`src/rtl/ex_pkg.sv`:
```
// ex_pkg: shared types and encodings for the execute stage.
//   md_op_t    : M-extension funct3 encodings
//   md_state_t : multiply/divide FSM states
//   BR_*       : branch-type codes carried on aluControl
//   ALU_*      : ALU operation codes carried on aluControl
//   FWD_*      : forwarding select encodings
package ex_pkg;

  typedef enum logic [2:0] {
    MD_MUL    = 3'b000,
    MD_MULH   = 3'b001,
    MD_MULHSU = 3'b010,
    MD_MULHU  = 3'b011,
    MD_DIV    = 3'b100,
    MD_DIVU   = 3'b101,
    MD_REM    = 3'b110,
    MD_REMU   = 3'b111
  } md_op_t;

  // S_MUL is part of the state encoding, but the product is registered
  // directly from the accept cycle, so the FSM never sits in S_MUL.
  typedef enum logic [1:0] {
    S_IDLE = 2'b00,
    S_MUL  = 2'b01,
    S_DIV  = 2'b10,
    S_DONE = 2'b11
  } md_state_t;

  localparam logic [3:0] BR_BEQ  = 4'b0001;
  localparam logic [3:0] BR_BNE  = 4'b1100;
  localparam logic [3:0] BR_BLT  = 4'b0101;
  localparam logic [3:0] BR_BGE  = 4'b1001;
  localparam logic [3:0] BR_BLTU = 4'b0110;
  localparam logic [3:0] BR_BGEU = 4'b1010;

  localparam logic [3:0] ALU_ADD  = 4'b0000;
  localparam logic [3:0] ALU_SLL  = 4'b0001;
  localparam logic [3:0] ALU_SLT  = 4'b0010;
  localparam logic [3:0] ALU_SLTU = 4'b0011;
  localparam logic [3:0] ALU_XOR  = 4'b0100;
  localparam logic [3:0] ALU_SRL  = 4'b0101;
  localparam logic [3:0] ALU_OR   = 4'b0110;
  localparam logic [3:0] ALU_AND  = 4'b0111;
  localparam logic [3:0] ALU_SUB  = 4'b1000;
  localparam logic [3:0] ALU_SRA  = 4'b1101;

  localparam logic [1:0] FWD_RF  = 2'b00;
  localparam logic [1:0] FWD_WB  = 2'b01;
  localparam logic [1:0] FWD_MEM = 2'b10;

endpackage

```
`src/rtl/muldiv_unit.sv`:
```
// muldiv_unit: M-extension multiply / iterative radix-2 restoring divide.
// Optional feature macro: EX_EARLY_DIV_EN (divide-by-zero and signed
// overflow resolved at accept, finishing in 2 cycles like a multiply).
// Ports:
//   clk, rst      clock, async active-high reset
//   start         request to accept op/a/b (only honoured in IDLE)
//   flush         abort any in-flight op
//   op[2:0]       funct3 of the M op
//   a, b          operands (captured at accept)
//   busy          FSM not IDLE
//   done          FSM in DONE; result is valid
//   result        registered M result
module muldiv_unit
  import ex_pkg::*;
#(
  parameter int XLEN  = 32,
  parameter int CNT_W = $clog2(XLEN) + 1
) (
  input  logic            clk,
  input  logic            rst,
  input  logic            start,
  input  logic            flush,
  input  logic [2:0]      op,
  input  logic [XLEN-1:0] a,
  input  logic [XLEN-1:0] b,
  output logic            busy,
  output logic            done,
  output logic [XLEN-1:0] result
);

  localparam logic [XLEN-1:0] MOST_NEG = {1'b1, {(XLEN-1){1'b0}}};

  md_state_t        state_reg, state_next;
  logic [2:0]       op_reg, op_next;
  logic [XLEN-1:0]  opa_reg, opa_next, opb_reg, opb_next;
  logic [XLEN-1:0]  rem_reg, rem_next, quo_reg, quo_next, dvs_reg, dvs_next;
  logic [XLEN-1:0]  result_reg, result_next;
  logic [CNT_W-1:0] cnt_reg, cnt_next;

  function automatic logic [XLEN-1:0] mag(input logic [XLEN-1:0] v, input logic sgn);
    return (sgn && v[XLEN-1]) ? -v : v;
  endfunction

  function automatic logic div_special(input logic [2:0] o, input logic [XLEN-1:0] x,
                                       input logic [XLEN-1:0] y);
    return (y == '0) || (!o[0] && x == MOST_NEG && y == '1);
  endfunction

  // ISA-mandated results: x/0 -> q=all ones, r=x; MIN/-1 -> q=MIN, r=0.
  function automatic logic [XLEN-1:0] special_res(input logic [2:0] o, input logic [XLEN-1:0] x,
                                                  input logic [XLEN-1:0] y);
    if (y == '0) return o[1] ? x : '1;
    return o[1] ? '0 : x;
  endfunction

  // Operands are sign- or zero-extended to 2*XLEN+2 bits so a plain unsigned
  // multiply yields the correct low bits of the signed/mixed product.
  function automatic logic [XLEN-1:0] mul_res(input logic [2:0] o, input logic [XLEN-1:0] x,
                                              input logic [XLEN-1:0] y);
    logic                sx, sy;
    logic [2*XLEN+1:0]   ex, ey, p;
    sx = (o == MD_MULH || o == MD_MULHSU) && x[XLEN-1];
    sy = (o == MD_MULH) && y[XLEN-1];
    ex = {{(XLEN+2){sx}}, x};
    ey = {{(XLEN+2){sy}}, y};
    p  = ex * ey;
    return (o == MD_MUL) ? p[XLEN-1:0] : p[2*XLEN-1:XLEN];
  endfunction

  // One restoring step on the shifted partial remainder.
  logic [XLEN:0]   rsh;
  logic            ge;
  logic [XLEN-1:0] rem_step, quo_step, q_fix, r_fix, div_res;
  logic            neg_q, neg_r, early;

  always_comb begin
    rsh      = {rem_reg, quo_reg[XLEN-1]};
    ge       = rsh >= {1'b0, dvs_reg};
    rem_step = ge ? (rsh[XLEN-1:0] - dvs_reg) : rsh[XLEN-1:0];
    quo_step = {quo_reg[XLEN-2:0], ge};
    neg_q    = !op_reg[0] && (opa_reg[XLEN-1] ^ opb_reg[XLEN-1]);
    neg_r    = !op_reg[0] && opa_reg[XLEN-1];
    q_fix    = neg_q ? -quo_step : quo_step;
    r_fix    = neg_r ? -rem_step : rem_step;
    div_res  = div_special(op_reg, opa_reg, opb_reg) ? special_res(op_reg, opa_reg, opb_reg)
                                                     : (op_reg[1] ? r_fix : q_fix);
  end

`ifdef EX_EARLY_DIV_EN
  assign early = div_special(op, a, b);
`else
  assign early = 1'b0;
`endif

  always_comb begin
    state_next  = state_reg;
    op_next     = op_reg;
    opa_next    = opa_reg;
    opb_next    = opb_reg;
    rem_next    = rem_reg;
    quo_next    = quo_reg;
    dvs_next    = dvs_reg;
    cnt_next    = cnt_reg;
    result_next = result_reg;
    case (state_reg)
      S_IDLE: begin
        if (start) begin
          op_next  = op;
          opa_next = a;
          opb_next = b;
          if (!op[2] || early) begin
            result_next = op[2] ? special_res(op, a, b) : mul_res(op, a, b);
            state_next  = S_DONE;
          end else begin
            rem_next   = '0;
            quo_next   = mag(a, !op[0]);
            dvs_next   = mag(b, !op[0]);
            cnt_next   = CNT_W'(XLEN);
            state_next = S_DIV;
          end
        end
      end
      S_DIV: begin
        rem_next = rem_step;
        quo_next = quo_step;
        cnt_next = cnt_reg - CNT_W'(1);
        if (cnt_reg == CNT_W'(1)) begin
          result_next = div_res;
          state_next  = S_DONE;
        end
      end
      S_DONE:  state_next = S_IDLE;
      default: state_next = S_IDLE;
    endcase
    if (flush && state_reg != S_IDLE) state_next = S_IDLE;
  end

  always_ff @(posedge clk or posedge rst) begin
    if (rst) state_reg <= S_IDLE;
    else     state_reg <= state_next;
  end

  always_ff @(posedge clk or posedge rst) begin
    if (rst) begin
      op_reg     <= '0;
      opa_reg    <= '0;
      opb_reg    <= '0;
      rem_reg    <= '0;
      quo_reg    <= '0;
      dvs_reg    <= '0;
      cnt_reg    <= '0;
      result_reg <= '0;
    end else begin
      op_reg     <= op_next;
      opa_reg    <= opa_next;
      opb_reg    <= opb_next;
      rem_reg    <= rem_next;
      quo_reg    <= quo_next;
      dvs_reg    <= dvs_next;
      cnt_reg    <= cnt_next;
      result_reg <= result_next;
    end
  end

  assign busy   = (state_reg != S_IDLE);
  assign done   = (state_reg == S_DONE);
  assign result = result_reg;

endmodule

```
`src/rtl/execute_stage_md.sv`:
```
// execute_stage_md: RV32IM/RV64IM execute stage (ALU, branch resolve,
// forwarding) with an M-extension multiply/divide unit.
// Optional feature macro: EX_EARLY_DIV_EN (handled inside muldiv_unit).
// Ports:
//   clk, rst                 clock, async active-high reset
//   pcE, rd1E, rd2E, extImmE PC, register operands, immediate
//   aluControlE              ALU op or branch type
//   aluSrcE, branchE         operand-B select, conditional-branch flag
//   mdValidE, mdOpE          M-op valid and funct3
//   flushE                   squash the EX instruction
//   forwardAE/BE             forwarding selects; aluResultM, resultW sources
//   aluResultE               ALU result, or M result in the DONE cycle
//   writeDataE               forwarded rs2 (store data)
//   branchTargetE/TakenE     branch target and decision
//   stallMD                  hold F/D/E and bubble MEM
//   mdBusy                   multiply/divide FSM not IDLE
module execute_stage_md
  import ex_pkg::*;
#(
  parameter int XLEN  = 32,
  parameter int CNT_W = $clog2(XLEN) + 1
) (
  input  logic            clk,
  input  logic            rst,
  input  logic [XLEN-1:0] pcE,
  input  logic [XLEN-1:0] rd1E,
  input  logic [XLEN-1:0] rd2E,
  input  logic [XLEN-1:0] extImmE,
  input  logic [3:0]      aluControlE,
  input  logic            aluSrcE,
  input  logic            branchE,
  input  logic            mdValidE,
  input  logic [2:0]      mdOpE,
  input  logic            flushE,
  input  logic [1:0]      forwardAE,
  input  logic [1:0]      forwardBE,
  input  logic [XLEN-1:0] aluResultM,
  input  logic [XLEN-1:0] resultW,
  output logic [XLEN-1:0] aluResultE,
  output logic [XLEN-1:0] writeDataE,
  output logic [XLEN-1:0] branchTargetE,
  output logic            branchTakenE,
  output logic            stallMD,
  output logic            mdBusy
);

  localparam int SHW = $clog2(XLEN);

  logic [XLEN-1:0] src_a, temp_b, src_b, alu_out, md_result;
  logic [SHW-1:0]  shamt;
  logic            md_busy, md_done, md_start, br_cond;

  always_comb begin
    case (forwardAE)
      FWD_MEM: src_a = aluResultM;
      FWD_WB:  src_a = resultW;
      default: src_a = rd1E;
    endcase
    case (forwardBE)
      FWD_MEM: temp_b = aluResultM;
      FWD_WB:  temp_b = resultW;
      default: temp_b = rd2E;
    endcase
  end

  assign src_b      = aluSrcE ? extImmE : temp_b;
  assign writeDataE = temp_b;
  assign shamt      = src_b[SHW-1:0];

  always_comb begin
    case (aluControlE)
      ALU_ADD:  alu_out = src_a + src_b;
      ALU_SUB:  alu_out = src_a - src_b;
      ALU_SLL:  alu_out = src_a << shamt;
      ALU_SLT:  alu_out = {{(XLEN-1){1'b0}}, $signed(src_a) < $signed(src_b)};
      ALU_SLTU: alu_out = {{(XLEN-1){1'b0}}, src_a < src_b};
      ALU_XOR:  alu_out = src_a ^ src_b;
      ALU_SRL:  alu_out = src_a >> shamt;
      ALU_SRA:  alu_out = $signed(src_a) >>> shamt;
      ALU_OR:   alu_out = src_a | src_b;
      ALU_AND:  alu_out = src_a & src_b;
      default:  alu_out = '0;
    endcase
  end

  // Branches compare the forwarded rs1/rs2 values, never the immediate.
  always_comb begin
    case (aluControlE)
      BR_BEQ:  br_cond = (src_a == temp_b);
      BR_BNE:  br_cond = (src_a != temp_b);
      BR_BLT:  br_cond = ($signed(src_a) < $signed(temp_b));
      BR_BGE:  br_cond = ($signed(src_a) >= $signed(temp_b));
      BR_BLTU: br_cond = (src_a < temp_b);
      BR_BGEU: br_cond = (src_a >= temp_b);
      default: br_cond = 1'b0;
    endcase
  end

  assign branchTakenE  = branchE & br_cond;
  assign branchTargetE = pcE + extImmE;

  assign md_start = mdValidE & ~flushE;

  muldiv_unit #(.XLEN(XLEN), .CNT_W(CNT_W)) u_muldiv (
    .clk    (clk),
    .rst    (rst),
    .start  (md_start),
    .flush  (flushE),
    .op     (mdOpE),
    .a      (src_a),
    .b      (temp_b),
    .busy   (md_busy),
    .done   (md_done),
    .result (md_result)
  );

  // busy & ~done is exactly the MUL/DIV states; DONE lets the op retire.
  assign stallMD    = (~md_busy & md_start) | (md_busy & ~md_done);
  assign mdBusy     = md_busy;
  assign aluResultE = md_done ? md_result : alu_out;

endmodule

```
`config.mk`:
```
export PLATFORM = asap7
export DESIGN_NAME = execute_stage_md
export DESIGN_NICKNAME = d
export VERILOG_FILES = /design/src/rtl/ex_pkg.sv /design/src/rtl/muldiv_unit.sv /design/src/rtl/execute_stage_md.sv
export SDC_FILE = /design/constraint.sdc
export NUM_CORES = 2
export LEC_CHECK = 0
export BUFFER_PORTS_ARGS = -buffer_cell BUFx2_ASAP7_75t_R
export CORE_ASPECT_RATIO = 2
export CORE_MARGIN = 1
export CORE_UTILIZATION = 50
export CORNER = BC
export CTS_CLUSTER_SIZE = 24
export DETAILED_ROUTE_END_ITERATION = 8
export PLACE_DENSITY_LB_ADDON = 0.05
export SLEW_MARGIN = 20
export SYNTH_ARGS = -nofsm -noshare
export SYNTH_HDL_FRONTEND = slang
export SYNTH_SLANG_ARGS = --single-unit
```
`constraint.sdc`:
```
# times in ps, capacitances in fF
create_clock -name clk -period 1300 [get_ports clk]
set_input_delay 65 -clock clk [delete_from_list [all_inputs] [get_ports clk]]
set_output_delay 65 -clock clk [all_outputs]
set_load 5 [all_outputs]
```
# Word-level counts from Yosys, hierarchy flattened
# Index checks and enable logic that the tools add are counted.
# totals
mem_count	0
ram_bits	0
latchBits	0
wordCells	133
output_inout_bits	99
ff_bits	202
romBits	0
in_bits	209
# op_classes
n_div	0
eq_ne	31
order_cmp	7
n_bitwise	12
addsub	9
multipliers	1
muxes	37
n_shift	3
reduce_logical	24
# op_table
operator	n
$mux 32	21
$pmux 32 s10	1
$pmux 32 s2	5
$lt 32x32->1	4
$neg 32->32	4
$add 32x32->32	2
$eq 32x32->1 const B	2
$ge 32x32->1	2
$mul 33x33->64	1
$sub 32x32->32	2
$ge 33x32->1	1
$and 32x32->32	1
$eq 32x32->1	1
$logic_not 32->1	1
$ne 32x32->1	1
$or 32x32->32	1
$shl 32x5->32	1
$shr 32x5->32	1
$sshr 32x5->32	1
$xor 32x32->32	1
$eq 4x4->1 const B	5
$eq 4x3->1 const B	4
$mux 6	2
$pmux 6 s2	1
other kinds (30)	58

# Depth between registers and ports, before layout
# depth
word_depth	8
mapped_depth	49
mapped_depth_nobuf	43

# By module
# From an unflattened synthesis, not the netlist that was laid out.
# hier_totals
cells_unflattened	9827
area_unflattened_um2	1060.360
# modules_own_cells
mod	area_each_um2	instances	cells_per_inst	seq_area_each_um2
muldiv_unit	793.721	1	7329	76.574
execute_stage_md	266.639	1	2498	0.000

# Worst setup path after synthesis
# Ideal clock, no wire load.
# synth_path
kind	input to register
start	input port forwardAE[1]
end	register u_muldiv.result_reg[26], in the netlist u_muldiv.result[26]
setup_time_ps	14.8
slack_ps	206.3
path_buffers	7
required_time_ps	1285.2
cell_stages	49
t_arrival_ps	1079.0
path_cell_list	BUFx6f > XOR2x2 > NOR2x2 > OR3x1 > BUFx3 > INVx2 > BUFx2 > BUFx2 > BUFx2 > BUFx2 > BUFx2 > AND2x2 > FAx1 > INVx1 > FAx1 > INVx1 > FAx1 > INVx1 > [... 13 more ...] > MAJx2 > OA21x2 > OA31x2 > OA31x2 > OA222x2 > OA31x2 > OA31x2 > OA21x2 > OA21x2 > OA21x2 > OA21x2 > OA211x2 > OA21x2 > OA21x2 > XNOR2x2 > NAND2x1 > NAND3x1 > OA211x2
# synth_between
word_cells_on_any_way	9
cone_classes	mul: 1; eq/ne: 2; mux: 5; reduce/logical: 1
# synth_lines
element	line_no	rtl
start, declared	execute_stage_md.sv:35	input logic [1:0] forwardAE,
$eq 2x1->1 / $eq 2x2->1 (equally long branches)	execute_stage_md.sv:54	case (forwardAE)
$pmux 32 s2 (*)	execute_stage_md.sv:54	
net src_a[1]	execute_stage_md.sv:49	logic [XLEN-1:0] src_a, temp_b, src_b, alu_out, md_result;
$mul 33x33->64 (*)	muldiv_unit.sv:66	p = ex * ey;
$mux 32 (*)	muldiv_unit.sv:67	return (o == MD_MUL) ? p[XLEN-1:0] : p[2*XLEN-1:XLEN];
$mux 32 (*)	muldiv_unit.sv:111	if (!op[2] || early) begin
$mux 32 (*)	muldiv_unit.sv:107	if (start) begin
$pmux 32 s2 (*)	muldiv_unit.sv:105	case (state_reg)
end signal, assigned	muldiv_unit.sv:161	result_reg <= result_next;
end, declared	muldiv_unit.sv:37	logic [XLEN-1:0] result_reg, result_next;
# Mark *: on every way through the listed nets, which the timed path passes. The rest lies on a longest branch. The select of a mux whose other input is x is not followed.
# A chain may end at the register's enable or synchronous reset.

# Worst setup path in the final report
# layout_path
start	input port forwardBE[1]
end	register u_muldiv.result_reg[26], in the netlist u_muldiv.result[26]
# layout_between
elab_chain_cells	8
word_cells_on_any_way	9
cone_classes	mul: 1; eq/ne: 2; mux: 5; reduce/logical: 1
# layout_lines
element	line_no	rtl
start, declared	execute_stage_md.sv:36	input logic [1:0] forwardBE,
$eq 2x1->1 / $eq 2x2->1 (equally long branches)	execute_stage_md.sv:59	case (forwardBE)
$pmux 32 s2 (*)	execute_stage_md.sv:59	
$logic_and 1x1->1	muldiv_unit.sv:63	sy = (o == MD_MULH) && y[XLEN-1];
$mul 33x33->64 (*)	muldiv_unit.sv:66	
$mux 32 (*)	muldiv_unit.sv:67	
$mux 32 (*)	muldiv_unit.sv:111	
$mux 32 (*)	muldiv_unit.sv:107	
$pmux 32 s2 (*)	muldiv_unit.sv:105	
# Every way passes the cells marked *; elsewhere a longest branch is shown, timed or not. The select of a mux whose other input is x is not followed.

==> qor_table.md <==
| Parameter | Reported |
|---|---|
| Outcome | finished, final reports clean |
| Fraction of synthesis flops using an asynchronous set or reset pin | 100% |
| Number of core rows | 229 |
| Final number of max-transition violations | 0 |
| Post-synthesis instance area | 963 sq um |
| Yosys warning total | 1 |
| Area added between synthesis and finish | 2.36% |
| Resize count post-CTS | 0 |
| Register area share after synthesis | 7.95% |
| Worst-path clk slew | 17 ps |
| Most Frequent Cell on Critical Path | OA21x2 |
| Post-CTS setup buffers | 0 |
| Insertion delay to the later sink of the worst-skew pair | 65 ps |
| Post-route DRC violation count | 0 |
| HPWL after DPL | 27000 um |
| Setup crit end kind | flop |
| Vias in the first global route | 71.9k |
| Final-report setup violation count | 0 |
| Horizontal die dimension | 33.0 um |
| Buffer levels on the longest clock path | 3 |
| Number of cells traversed by the worst register-to-register path | 25 |
| Average wire per standard cell | 3.52 um |
| Maximum number of pins on one net before global-route repair | 88 |
| Post-synthesis cell count | 8800 |
| Buffering stage count on the worst path with inverters included | 6 |
| Family with the most delay on the worst path | compound AO/OA/AOI/OAI gates |
| Slowest cell delay on critical path | 73 ps |
| # IOs | 308 |
| End-of-flow core utilization | 51.4% |
| Vias post-DR | 77.4k |
| Total negative slack | 0 ps |
| Worst slew margin relative to its limit | 19.3% |
| Post-synthesis sequential element count | 202 |
| Min cycle time layout | 1127 ps |
| Final hold violation count | 0 |
| Detailed Route WL | 33200 um |
| Slowest library cell on the worst path | FAx1 |
| Total number of clock tree sinks | 202 |
| Clock skew | 9.67 ps |
| Fraction of layout cells with a size suffix above 1 | 37.0% |
| Starting utilization of the core area | 50.2% |
| # hold bufs at CTS | 0 |
| Class of the tightest hold or removal check | input pin to asynchronous set/reset pin |
| Most used flip-flop cell after synthesis | DFFASRHQNx1 |
| Worst endpoint data arrival time | 1171 ps |
| Number of violations of the max-capacitance limit | 0 |
| Worst setup SP type | input pin |
| Data required time of the critical path | 1344 ps |
| Number of different library cells in the post-synthesis netlist | 48 |
| Largest fanout on the critical path | 41 |
| Setup repair after global routing missed its margin | false |
| Number of nets in the layout | 10.1k |
| Initial DRC count | 1871 |
| Buffers added on ports | 307 |
| Gr ovfl total | 0 |
| Top cell type's share of synthesized area | 21.6% |
| Final period util | 86.7% |
| Router iterations before antenna repair | 5 |
| Count of antenna diodes in the layout | 0 |
| Actual slew at the worst max-slew pin | 258 ps |
| Critical path class | input pin to flop |
| Number of nets with antenna violations after routing | 0 |
| Number of logic stages on the critical path including buffering | 40 |
| Core Box Area | 0.00192 sq mm |
| First-pass GRT wire length | 46700 um |
| Post-Synthesis Mean Instance Area | 0.109 sq um |
| Die outline height | 64.1 um |
| Die footprint | 0.00212 sq mm |
| Area contributors post-synth | FAx1, AND2x2, XNOR2x2 |
| TritonCTS clock tree | done |
| H-tree depth reported by CTS | 1 |
| Biggest area consumer among synthesized cells | FAx1 |
| GRT Util Overall | 18.6% |
| Num CTS Buffers | 12 |
| Buffer cell driving the clock tree root | BUFx16f |
| Routability congestion estimate from global placement | 0.690 |
| Post-detailed-route via-to-cell ratio | 8.21 |
| Highest attainable clock frequency | 0.887 GHz |
## cell usage in the layout (no fill, tap or decap), types with 215 or more instances in the layout
cell type and count:
FAx1 1021, MAJx2 215, NAND2x1 532, INVx1 1912
BUFx2 308, OA21x2 339, AO21x1 587, XNOR2x2 555
NOR2x1 251, AND2x2 1112
## final timing paths
| check | start | to | slack [ps] |
|---|---|---|---|
| hold / removal | rst | u_muldiv.rem_reg[12] | 11 |
| setup reg to reg | u_muldiv.dvs_reg[0] | u_muldiv.result[29] | 579 |
| max in group asynchronous | rst | u_muldiv.dvs_reg[22] | 1064 |
| setup / recovery | forwardBE[1] | u_muldiv.result[26] | 173 |
| min in group clk | flushE | u_muldiv.state_reg[0] | 25 |
| hold reg to reg | u_muldiv.result[14] | u_muldiv.result[14] | 41 |
## worst register-to-register path: stages (launching register included)
cell and delay [ps]:
DFFASRHQNx1 48, INVx1 16, AND2x2 20, FAx1 15
INVx1 13, FAx1 26, OR2x2 21, AO221x1 22
AND4x1 29, OA21x2 26, AO211x2 30, AND5x1 32
OR4x1 38, BUFx3 32, OA21x2 57, AO21x1 21
AND2x2 21, AND5x1 38, AND5x1 47, NAND2x1 27
NOR2x1 15, AO21x1 15, XNOR2x2 26, OA211x2 23
OR4x1 28, OA211x2 28
## layer usage
layer	vias up	track usage (%)	routed length (um)
M7	-	0.161	36
M6	10	0.0622	22
M5	20	7.25	2130
M4	814	4.54	3800
M3	5886	43.7	18500
M2	45600	34.1	8770
M1	25100	-	-
## cell type report
class                           count  area, sq um
Clock inverter                      2        0.423
Tie cell                          202         8.84
Multi-Input combinational cell   6101          760
Fill cell                       11300          931
Tap cell                          573         16.7
Clock buffer                       14         5.41
Timing Repair Buffer              424         33.3
Sequential cell                   202         76.6
Inverter                         1919         84.1
## kinds of logic (layout without fill, tap and decap cells)
family / after synthesis / after routing / synth area share [%]
DFF: 202 / 202 / 7.95
adders and majority gates: 1236 / 1236 / 24.6
xor gates and xnor gates: 748 / 748 / 12.5
other: 1 / 202 / 0.00454
and+or+nand+nor: 2460 / 2460 / 22.7
buffers and inverters: 2496 / 2359 / 13.1
AOI/OAI and AO/OA: 1657 / 1657 / 19.2
## synthesized netlist by cell type, types with 9 or more instances
| cell | n |
|---|---|
| DFFASRHQNx1 | 202 |
| XOR2x2 | 191 |
| OA31x2 | 18 |
| AND3x1 | 157 |
| OAI21x1 | 88 |
| AO22x1 | 40 |
| NAND3x1 | 9 |
| AOI21x1 | 78 |
| MAJx2 | 215 |
| OA222x2 | 32 |
| XNOR2x2 | 555 |
| NAND2x1 | 533 |
| AO21x1 | 587 |
| OA211x2 | 152 |
| AO31x2 | 9 |
| OR2x2 | 138 |
| AND2x2 | 1112 |
| NOR2x1 | 251 |
| AND5x1 | 22 |
| AO221x1 | 119 |
| AND4x1 | 42 |
| FAx1 | 1021 |
| OA21x2 | 339 |
| INVx1 | 1915 |
| AOI22x1 | 10 |
| BUFx2 | 573 |
| NOR3x1 | 11 |
| OR3x1 | 139 |
| AO32x1 | 72 |
| OAI22x1 | 32 |
| OA22x2 | 60 |
| OR4x1 | 36 |
## stage by stage
stage / worst slack (ps) / cell area [sq um] / std cells / hold slack [ps]
after floorplan: 206 / 972 / 9001 / 38.0
after global placement: 134 / 980 / 9421 / 39.5
after detailed placement: 126 / 980 / 9421 / 39.6
after CTS: 193 / 985 / 9437 / 10.3
after global routing: 151 / 985 / 9437 / 9.42
final: 173 / 985 / 9437 / 11.4
Power is not shown: default switching activity piles up to over one toggle a cycle in this logic, so the estimate is an artifact.
